File: src/rtl/counter_cmd_dispatcher.sv
// Command dispatcher: buffers count-value commands in a small FIFO and launches
// them one at a time into the counter, waiting for done before the next launch.
module counter_cmd_dispatcher #(
    parameter int CNT_WIDTH  = 7,
    parameter int DEPTH      = 4,
    parameter int ADDR_WIDTH = 2
) (
    input  logic                 clk,
    input  logic                 rst_n,
    input  logic                 cmd_valid_i,
    input  logic [CNT_WIDTH-1:0] cmd_val_i,
    output logic                 cmd_ready_o,
    input  logic                 flush_i,
    input  logic                 ctr_idle_i,
    input  logic                 ctr_done_i,
    output logic                 ctr_start_o,
    output logic [CNT_WIDTH-1:0] ctr_cnt_val_o,
    output logic [ADDR_WIDTH:0]  fifo_level_o,
    output logic                 busy_o,
    output logic                 job_done_o,
    output logic                 zero_drop_o
);
    typedef enum logic [1:0] {S_IDLE, S_ISSUE, S_WAIT} state_t;

    localparam logic [ADDR_WIDTH:0] FULL_LEVEL = (ADDR_WIDTH + 1)'(DEPTH);

    state_t                state;
    state_t                state_next;
    logic [CNT_WIDTH-1:0]  mem [DEPTH];
    logic [ADDR_WIDTH-1:0] wr_ptr;
    logic [ADDR_WIDTH-1:0] rd_ptr;
    logic [ADDR_WIDTH:0]   level;
    logic                  accept;
    logic                  push;
    logic                  pop;

    assign cmd_ready_o  = (level != FULL_LEVEL);
    assign accept       = cmd_valid_i && cmd_ready_o;
    assign push         = accept && (cmd_val_i != '0);
    assign pop          = (state == S_IDLE) && (level != '0) && ctr_idle_i;
    assign fifo_level_o = level;

    always_ff @(posedge clk) begin
        if (push && !flush_i) begin
            mem[wr_ptr] <= cmd_val_i;
        end
    end

    // Flush wins over push/pop for the FIFO bookkeeping, but a same-cycle pop
    // still launches the head it read, since the FSM is not affected by flush.
    always_ff @(posedge clk or negedge rst_n) begin
        if (!rst_n) begin
            wr_ptr <= '0;
            rd_ptr <= '0;
            level  <= '0;
        end else if (flush_i) begin
            wr_ptr <= '0;
            rd_ptr <= '0;
            level  <= '0;
        end else begin
            if (push) begin
                wr_ptr <= wr_ptr + ADDR_WIDTH'(1);
            end
            if (pop) begin
                rd_ptr <= rd_ptr + ADDR_WIDTH'(1);
            end
            case ({push, pop})
                2'b10:   level <= level + (ADDR_WIDTH + 1)'(1);
                2'b01:   level <= level - (ADDR_WIDTH + 1)'(1);
                default: level <= level;
            endcase
        end
    end

    always_ff @(posedge clk or negedge rst_n) begin
        if (!rst_n) begin
            state         <= S_IDLE;
            ctr_cnt_val_o <= '0;
            job_done_o    <= 1'b0;
            zero_drop_o   <= 1'b0;
        end else begin
            state       <= state_next;
            job_done_o  <= (state == S_WAIT) && ctr_done_i;
            zero_drop_o <= accept && (cmd_val_i == '0);
            if (pop) begin
                ctr_cnt_val_o <= mem[rd_ptr];
            end
        end
    end

    always_comb begin
        state_next  = state;
        ctr_start_o = 1'b0;
        busy_o      = 1'b0;
        case (state)
            S_IDLE: begin
                if (pop) begin
                    state_next = S_ISSUE;
                end
            end
            S_ISSUE: begin
                ctr_start_o = 1'b1;
                busy_o      = 1'b1;
                state_next  = S_WAIT;
            end
            S_WAIT: begin
                busy_o = 1'b1;
                if (ctr_done_i) begin
                    state_next = S_IDLE;
                end
            end
            default: state_next = S_IDLE;
        endcase
    end
endmodule

File: config.mk
export PLATFORM = ihp-sg13g2
export DESIGN_NAME = counter_cmd_dispatcher
export DESIGN_NICKNAME = d
export VERILOG_FILES = /design/src/rtl/counter_cmd_dispatcher.sv
export SDC_FILE = /design/constraint.sdc
export NUM_CORES = 1
export LEC_CHECK = 0
export CAP_MARGIN = 20
export CORE_MARGIN = 24
export CORE_UTILIZATION = 30
export DETAILED_ROUTE_END_ITERATION = 10
export DONT_BUFFER_PORTS = 1
export PLACE_DENSITY = 0.45
export SLEW_MARGIN = 20
export SYNTH_ARGS = -nofsm -noshare
export SYNTH_HDL_FRONTEND = slang
export SYNTH_SLANG_ARGS = --single-unit
File: constraint.sdc
create_clock -name clk -period 1.7 [get_ports clk]
set_clock_uncertainty 0.1 [all_clocks]
set_input_delay 0.17 -clock clk [delete_from_list [all_inputs] [get_ports clk]]
set_output_delay 0.17 -clock clk [all_outputs]
set_load 0.01 [all_outputs]
==> summary.md, run 1 <==
| Metric | Value |
|---|---|
| Status | `completed` |
| Pint | `2.32 mW` |
| Max H-tree Level | `3` |
| Ports | `28` |
| Detailed-route via count | `1247` |
| Area after DPL | `3960 um^2` |
| CP endpoint kind | `register` |
| IO Port Bufs | `0` |
| Pwr/cell area | `657 nW/um^2` |
| Area grow syn2layout | `14.8%` |
| CP cell instances | `dlygate4sd3_1 > nor3_1 > a221oi_1 > buf_1 > mux2_1 > mux2_1` |
| RSZ-0062 raised after global routing | `false` |
| Slowest CP cell | `dlygate4sd3_1` |
| Post-Place Setup Slack | `0.243 ns` |
| Critical setup path kind | `in2reg` |
| Synth unique cells | `27` |
| Hold Slack | `0.0203 ns` |
| Post-synth top area cell | `dfrbpq_1` |
| Switching Fraction | `0.185` |
| Root cell of the clock tree | `buf_4` |
| Sequential area share after synthesis | `0.596` |
| Maximum vdd drop | `5.09 mV` |
| Number of gates resized after CTS | `0` |
| Fmax | `640 MHz` |
| Final nets | `217` |
| First-pass DRT Iterations | `4` |
| N_diodes | `0` |
| Gr ovfl total | `0` |
| Final setup viols | `0` |
| Final Instance Count excl. Fillers | `204` |
| Dpl cells | `177` |
| Post-layout util | `0.354` |
| Clock sink total | `46` |
| DR vias/cell | `6.11` |
| Worst Hold Class | `in2reg` |
| Required time of the critical path | `1.72 ns` |
| Die Wd | `160 um` |
| Clock Tree Buf Depth | `2` |
| CP Buf/Inv Count | `2` |
| Psw | `0.528 mW` |
| Clock power share | `0.155` |
| Most frequent CP cell | `mux2_1` |
| FF/Latch Area | `2250 um^2` |
| Critical path's top delay family | `buffers and inverters` |
| Post-CTS Setup Bufs | `0` |
| Share of power burned in registers | `0.701` |
| Row cnt | `29` |
| Starting DRT DRC Count | `77` |
| # DRC | `0` |
| Nature of the critical path startpoint | `input pin` |
| Largest net degree at the start of global routing | `19` |
| Top cells by area, synth | `dfrbpq_1 (60%), mux2_1 (18%), mux4_1 (7.1%)` |
| Slowest Stage Delay on Critical Path | `0.43 ns` |
| Vias in the first global route | `1404` |
| Combinational cell fraction of total power | `0.144` |
| Initial antenna violation count | `0` |
| Post-layout min period | `1.56 ns` |
| Die Area | `25700 um^2` |
| Final Cell Area | `4340 um^2` |
| TritonCTS clock tree | `done` |
| GRT Total Usage | `0.0393` |
| MaxCap Viol Count | `0` |
| Antenna-violating nets left | `0` |
| Tap cell count | `0` |
| TNS Setup | `0 ns` |
| Leakage | `517 nW` |
| Relative slew slack | `0.873` |
| DRT Wirelength | `7080 um` |
| Wire length per cell | `34.7 um` |
| Fill cells | `764` |
| Synthesis warning total | `1` |
| First-pass GRT wire length | `10700 um` |
| Total CTS buffers | `9` |
| Multi-input gate area | `1410 um^2` |
| Final worst slack | `0.137 ns` |
| Initial core utilization | `0.309` |
| Core area | `12300 um^2` |
| Flops & latches, synth | `46` |
| Pins over their fanout limit | `0` |
| Tot Pwr | `2.85 mW` |
| Syn Area/Cell | `25.2 um^2` |
| Worst path arrival time | `1.58 ns` |
| Period utilization | `0.919` |
| Post-synth top area share | `0.596` |
| Post-Synthesis Cells | `150` |
| Worst skew pair latency | `0.23 ns` |
| Slew Limit Fails | `0` |
| Post-Syn Area | `3780 um^2` |
| Proportion of layout cells with a drive suffix above 1 | `0.0686` |
| Final hold violations | `0` |
| GPL Wtd Cong | `0.506` |
| Clk slew on worst S/H paths | `0.05 ns` |
| Worst Path Max Fanout | `8` |
| Hpwl dp | `4900 um` |
| Die Y | `160 um` |
| Least-Margin Pin Slew | `0.319 ns` |
[state kept, by name, indices dropped and copies added, names as in the netlist]
signal / count
ctr_cnt_val_o: 7
fifo_level_o: 3
job_done_o: 1
mem: 28
rd_ptr: 2
state: 2
wr_ptr: 2
zero_drop_o: 1
[tightest hold or removal path: cells and delay by family]
| kind | cells | cell delay [ns] |
|---|---|---|
| xor gates and xnor gates | 1 | 0.07 |
| and+or+nand+nor | 2 | 0.08 |
[routing by layer]
| metal | up-vias | global-route usage | wire [um] |
|---|---|---|---|
| Metal1 | 667 | - | - |
| Metal5 | - | 0 | 0 |
| Metal3 | 15 | 0.0653 | 3410 |
| Metal4 | 0 | 0.00122 | 113 |
| Metal2 | 565 | 0.0939 | 3560 |
[path summary, 6_finish.rpt]
check | from | to | slack [ns] | depth (start not counted)
worst max register to register | fifo_level_o[1] | fifo_level_o[1] | 0.23 | 5
worst max-delay path | cmd_val_i[3] | fifo_level_o[1] | 0.14 | 6
worst min-delay path | ctr_idle_i | rd_ptr[1] | 0.02 | 3
max in group asynchronous | rst_n | fifo_level_o[2] | 0.76 | 2
min in group asynchronous | rst_n | zero_drop_o | 0.41 | 1
worst min register to register | mem[1][0] | mem[1][0] | 0.22 | 1
[kinds of logic (layout without fill, tap and decap cells)]
family,count (synthesis),in the layout,synth area share
xor gates and xnor gates,3,3,0.0115
DFF,46,46,0.596
other,1,28,0.00192
AOI/OAI and AO/OA,10,10,0.0283
muxes,44,44,0.248
buffers and inverters,14,41,0.0302
and+or+nand+nor,32,32,0.0844
[layout make-up]
cell class                      instances  area share
Clock buffer                            9      0.0301
Clock inverter                          2     0.00251
Inverter                                5     0.00627
Multi-Input combinational cell         89       0.324
Sequential cell                        46       0.519
Tie cell                               28      0.0468
Timing Repair Buffer                   25      0.0714
[synth_stat cells]
master and number:
and2_1 1, nor4_2 1, a221oi_1 1, nor3_1 3, mux2_1 37, or3_2 1
xnor2_1 2, o21ai_1 1, dfrbpq_1 46, xor2_1 1, buf_4 3, nor2_1 7
nand3_1 6, nor4_1 1, nor2_2 1, and4_1 2, inv_1 5, a21o_1 3
nand4_1 2, buf_1 6, tiehi 1, a21oi_1 5, or2_1 2, nor2b_1 3
nand2_1 1, mux4_1 7, or4_2 1
[what timing repair did]
item	CTS	global route
endpoints found under the hold margin	56	1
hold buffers	12	2
setup endpoints to repair	0	0
[layout by cell type (no fill, tap or decap), types with 2 or more instances in the layout]
cell,Yosys,layout
buf_1,6,10
tiehi,1,28
dlygate4sd3_1,0,14
mux4_1,7,7
nor3_1,3,3
and4_1,2,2
dfrbpq_1,46,46
inv_1,5,7
a21oi_1,5,5
nor2_1,7,7
nand4_1,2,2
nand3_1,6,6
buf_4,3,9
or2_1,2,2
a21o_1,3,3
xnor2_1,2,2
mux2_1,37,37
nor2b_1,3,3
[power by group through the flow]
stage               combinational (mW)  sequential [mW]  clock [mW]
detailed placement               0.378             2.03           0
global route                     0.454             2.03       0.500
global placement                 0.374             2.02           0
finish                           0.412             2.00       0.442
floorplan                        0.331             1.97           0
CTS                              0.412             2.01       0.459
No activity file was read; power rests on OpenSTA's default activity.
==> run 2, diff against run 1 <==
- RECOVER_POWER: default -> 100
==> run 2 against run 1 <==
- global-route usage unchanged
- largest cell class unchanged
- die area unchanged
- final cell count unchanged
- register-to-register slack got worse by 0.02 ns
- count of clock-buffer cells in the layout unchanged
- via count unchanged
- critical path depth unchanged
- final area about the same
- combinational power about the same
- core utilization about the same
==> summary.md, run 2 (same netlist as run 1, synthesis figures left out) <==
| Metric | Value |
|---|---|
| Nature of the critical path startpoint | `input pin` |
| GPL Wtd Cong | `0.506` |
| Number of gates resized after CTS | `0` |
| Final hold violations | `0` |
| Slowest Stage Delay on Critical Path | `0.43 ns` |
| Most common cell after layout, fill and taps aside | `dfrbpq_1` |
| Period utilization | `0.919` |
| Psw | `0.528 mW` |
| Least-Margin Pin Slew | `0.319 ns` |
| CP Buf/Inv Count | `2` |
| Gr ovfl total | `0` |
| Final nets | `217` |
| RSZ-0062 raised after global routing | `false` |
| Clock power share | `0.155` |
| DRT Wirelength | `7090 um` |
| Required time of the critical path | `1.72 ns` |
| Final worst slack | `0.138 ns` |
| N_diodes | `0` |
| CP endpoint kind | `register` |
| Ports | `28` |
| Row cnt | `29` |
| Combinational cell fraction of total power | `0.144` |
| Core area | `12300 um^2` |
| First-pass DRT Iterations | `4` |
| Highest Signal Layer | `Metal4` |
| Proportion of layout cells with a drive suffix above 1 | `0.0637` |
| Max H-tree Level | `3` |
| Commonest non-fill, non-tap cells in the layout | `dfrbpq_1 (46), mux2_1 (37), tiehi (28)` |
| Slew Limit Fails | `0` |
| Max reg flops | `28` |
| Root cell of the clock tree | `buf_4` |
| Detailed-route via count | `1247` |
| Worst Hold Class | `in2reg` |
| Die Area | `25700 um^2` |
| Worst path arrival time | `1.58 ns` |
| Status | `completed` |
| Initial antenna violation count | `0` |
| Initial core utilization | `0.309` |
| First-pass GRT wire length | `10700 um` |
| Wire length per cell | `34.7 um` |
| Clock sink total | `46` |
| Clk slew on worst S/H paths | `0.05 ns` |
| Total CTS buffers | `9` |
| Largest net degree at the start of global routing | `19` |
| TritonCTS clock tree | `done` |
| Slowest CP cell | `dlygate4sd3_1` |
| Maximum vdd drop | `5.09 mV` |
| Most frequent CP cell | `mux2_1` |
| Fill cells | `765` |
| Post-CTS Setup Bufs | `0` |
| Metal4 wire len | `113 um` |
| Pins over their fanout limit | `0` |
| Antenna-violating nets left | `0` |
| Pint | `2.32 mW` |
| Area grow syn2layout | `14.7%` |
| Largest Register | `mem` |
| Tap cell count | `0` |
| DR vias/cell | `6.11` |
| Vias in the first global route | `1404` |
| Post-Place Setup Slack | `0.243 ns` |
| Worst Path Max Fanout | `8` |
| Switching Fraction | `0.185` |
| Relative slew slack | `0.873` |
| Hold-fix buffer count after cts | `12` |
| MaxCap Viol Count | `0` |
| Starting DRT DRC Count | `77` |
| Worst skew pair latency | `0.23 ns` |
| Leakage | `517 nW` |
| Critical path's top delay family | `buffers and inverters` |
| # DRC | `0` |
| IO Port Bufs | `0` |
| Metal3 WL post-DR | `3410 um` |
| Clock Tree Buf Depth | `2` |
| TNS Setup | `0 ns` |
| Hpwl dp | `4900 um` |
| Fmax | `640 MHz` |
| Final setup viols | `0` |
| Share of power burned in registers | `0.701` |
| GRT Total Usage | `0.0393` |
| Critical setup path kind | `in2reg` |
| WL Metal2 | `3560 um` |
| Post-layout min period | `1.56 ns` |
| CP cell instances | `dlygate4sd3_1 > nor3_1 > a221oi_1 > buf_1 > mux2_1 > mux2_1` |
| Die Wd | `160 um` |
| Pwr/cell area | `657 nW/um^2` |
| Die Y | `160 um` |
==> run 2: area by class of cell <==
class	count	area (um^2)	share of cell area
clock buffers	9	131	0.0301
flip-flops and latches	46	2250	0.519
multi-input cells	89	1400	0.324
clock inverters	2	10.9	0.00251
repair buffers	25	310	0.0715
inverters	5	27.2	0.00627
tie cells	28	203	0.0468
==> run 2: path summary, 6_finish.rpt <==
kind	startpoint	end	slack [ns]	depth (start not counted)
setup / recovery	cmd_val_i[3]	fifo_level_o[1]	0.14	6
hold / removal	ctr_idle_i	rd_ptr[1]	0.02	3
setup reg to reg	fifo_level_o[1]	fifo_level_o[1]	0.21	5
hold reg to reg	mem[1][0]	mem[1][0]	0.22	1
max in group asynchronous	rst_n	fifo_level_o[2]	0.76	2
min in group asynchronous	rst_n	zero_drop_o	0.41	1
==> run 2: worst register-to-register path, stage delays in order (launching register included) <==
cell and delay, ns:
dfrbpq_1 0.27, nor2_1 0.09, a221oi_1 0.32, buf_1 0.26, mux2_1 0.21, mux2_1 0.13
==> run 2: metrics by stage <==
step / instance area, um^2 / utilization / hold slack (ns) / total power [mW] / std cells
after detailed placement: 3960 / 0.323 / 0.132 / 2.41 / 177
after CTS: 4300 / 0.350 / 0.00107 / 2.88 / 200
final: 4340 / 0.354 / 0.0203 / 2.85 / 204
after global routing: 4340 / 0.354 / 0.0153 / 2.99 / 204
after global placement: 3960 / 0.323 / 0.133 / 2.40 / 177
after floorplan: 3980 / - / 0.157 / 2.30 / 177
==> run 2: metal layers <==
layer   vias to the layer above  GRT usage
Metal1                      667          -
Metal2                      565     0.0939
Metal3                       15     0.0653
Metal4                        0    0.00122
Metal5                        -          0
==> run 2: power groups by stage <==
stage                     sequential [mW]  combinational (mW)  clock [mW]
final                                2.00               0.411       0.442
after global routing                 2.03               0.453       0.500
after CTS                            2.01               0.412       0.459
after detailed placement             2.03               0.378           0
after global placement               2.02               0.374           0
after floorplan                      1.97               0.331           0
==> run 3, diff against run 2 <==
- CORE_UTILIZATION: 30 -> 50
- PLACE_DENSITY: 0.45 -> 0.68
- SKIP_LAST_GASP: default -> 1
==> run 3 against run 2 <==
- core utilization grew 24 points
- count of clock-buffer cells in the layout is the same
- register-to-register slack is essentially flat
- critical path depth is the same
- final cell count shrank 1.5%
- via count shrank 0.88%
- maximum frequency grew 4.0%
- final area shrank 0.92%
- sequential power is essentially flat
- hold slack lost 0.0031 ns
- die area shrank 29%
- critical endpoint unchanged
- largest power group unchanged
==> summary.md, run 3 (same netlist as run 1, synthesis figures left out) <==
| Metric | Value |
|---|---|
| Area grow syn2layout | `13.7%` |
| Clock Tree Buf Depth | `2` |
| DRT Wirelength | `6100 um` |
| Pwr/cell area | `656 nW/um^2` |
| Vias in the first global route | `1313` |
| Hpwl dp | `4250 um` |
| FF-to-FF End | `fifo_level_o[1]` |
| Gr ovfl total | `0` |
| First-pass DRT Iterations | `4` |
| Maximum vdd drop | `3.14 mV` |
| Detailed-route via count | `1236` |
| Multi-input gate area | `1400 um^2` |
| Clock power share | `0.152` |
| Share of power burned in registers | `0.707` |
| Total CTS buffers | `9` |
| Switching Fraction | `0.177` |
| Worst Hold Class | `in2reg` |
| Area after DPL | `3950 um^2` |
| Fmax | `666 MHz` |
| Fill cells | `351` |
| Required time of the critical path | `1.71 ns` |
| Period utilization | `0.884` |
| Relative slew slack | `0.881` |
| Pins over their fanout limit | `0` |
| Proportion of layout cells with a drive suffix above 1 | `0.0647` |
| Max reg flops | `28` |
| Largest Register | `mem` |
| Final setup viols | `0` |
| DR vias/cell | `6.15` |
| RSZ-0062 raised after global routing | `false` |
| FF/Latch Area | `2250 um^2` |
| CP endpoint kind | `register` |
| Reg-to-Reg Start | `fifo_level_o[0]` |
| Pint | `2.32 mW` |
| Final nets | `214` |
| Antenna-violating nets left | `0` |
| TNS Setup | `0 ns` |
| Final hold violations | `0` |
| First-pass GRT wire length | `9390 um` |
| Core area | `7220 um^2` |
| Status | `completed` |
| MaxCap Viol Count | `0` |
| Combinational cell fraction of total power | `0.141` |
| Hold Slack | `0.0172 ns` |
| Clk slew on worst S/H paths | `0.04 ns` |
| Worst Path Max Fanout | `8` |
| N_diodes | `0` |
| Root cell of the clock tree | `buf_4` |
| Die Area | `18200 um^2` |
| Most common cell after layout, fill and taps aside | `dfrbpq_1` |
| Worst reg-to-reg path cell count | `5` |
| Leakage | `209 nW` |
| Clock sink total | `46` |
| Die Y | `135 um` |
| Psw | `0.500 mW` |
| Final Instance Count excl. Fillers | `201` |
| Hold_sp | `ctr_idle_i` |
| Least-Margin Pin Slew | `0.298 ns` |
| IO Port Bufs | `0` |
| Die Wd | `135 um` |
| Initial core utilization | `0.524` |
| Post-layout min period | `1.50 ns` |
| Commonest non-fill, non-tap cells in the layout | `dfrbpq_1 (46), mux2_1 (37), tiehi (28)` |
| Tap cell count | `0` |
| TritonCTS clock tree | `done` |
| GRT Total Usage | `0.0488` |
| Number of gates resized after CTS | `0` |
| Largest net degree at the start of global routing | `19` |
| Worst path arrival time | `1.51 ns` |
| Nature of the critical path startpoint | `input pin` |
| Hold depth | `3` |
| Critical setup path kind | `in2reg` |
| Starting DRT DRC Count | `94` |
| Wire length per cell | `30.3 um` |
| Dpl cells | `175` |
| Initial antenna violation count | `0` |
| Ports | `28` |
| Final Cell Area | `4300 um^2` |
| Worst skew pair latency | `0.23 ns` |
| Row cnt | `22` |
| GPL Wtd Cong | `0.467` |
| # DRC | `0` |
| Slew Limit Fails | `0` |
| Post-Place Setup Slack | `0.263 ns` |
| Final worst slack | `0.198 ns` |
| WHS Endpoint | `rd_ptr[1]` |
| Reg-to-reg slack, setup | `0.22 ns` |
| Max H-tree Level | `3` |
run 3: layout make-up:
| type | count | area share |
|---|---|---|
| sequential | 46 | 0.524 |
| multi-input combinational | 89 | 0.327 |
| tie | 28 | 0.0473 |
| clock inverter | 2 | 0.00253 |
| inverter | 5 | 0.00633 |
| timing repair buffer | 22 | 0.0629 |
| clock buffer | 9 | 0.0304 |
run 3: worst max-delay path, cell delays in order:
cell and delay, ns:
dlygate4sd3_1 0.42, nor4_2 0.07, a221oi_1 0.27, buf_1 0.23
mux2_1 0.22, mux2_1 0.13
run 3: power groups by stage:
| stage | sequential, mW | clock (mW) | combinational (mW) |
|---|---|---|---|
| global placement | 2.02 | 0 | 0.362 |
| CTS | 2.01 | 0.443 | 0.399 |
| finish | 1.99 | 0.428 | 0.397 |
| global route | 2.03 | 0.484 | 0.436 |
| detailed placement | 2.03 | 0 | 0.369 |
| floorplan | 1.97 | 0 | 0.331 |
run 3: worst max-delay path by stage:
stage,start,to,slack (ns),cells past startpoint
finish,cmd_val_i[4],fifo_level_o[1],0.20,6
global placement,fifo_level_o[0],fifo_level_o[1],0.34,5
global route,fifo_level_o[0],fifo_level_o[1],0.12,5
CTS,cmd_val_i[4],mem[3][1],0.22,6
detailed placement,fifo_level_o[0],fifo_level_o[1],0.26,5
floorplan,fifo_level_o[0],mem[3][0],0.48,6
run 3: routing by layer:
metal / GRT usage / vias up / wire [um] / share of wire
Metal5: 0 / - / 0 / 0
Metal4: 0 / 0 / 108 / 0.018
Metal1: - / 659 / - / -
Metal2: 0.124 / 550 / 3180 / 0.52
Metal3: 0.0768 / 27 / 2810 / 0.46
run 3: metrics by stage:
stage	power [mW]	utilization
final	2.82	0.595
after detailed placement	2.40	0.546
after global routing	2.95	0.595
after floorplan	2.30	-
after global placement	2.38	0.546
after CTS	2.85	0.593
run 3: timing repair:
| item | CTS | global route |
|---|---|---|
| hold buffers | 12 | 0 |
| endpoints found under the hold margin | 56 | 0 |
| setup buffers | 0 | 0 |
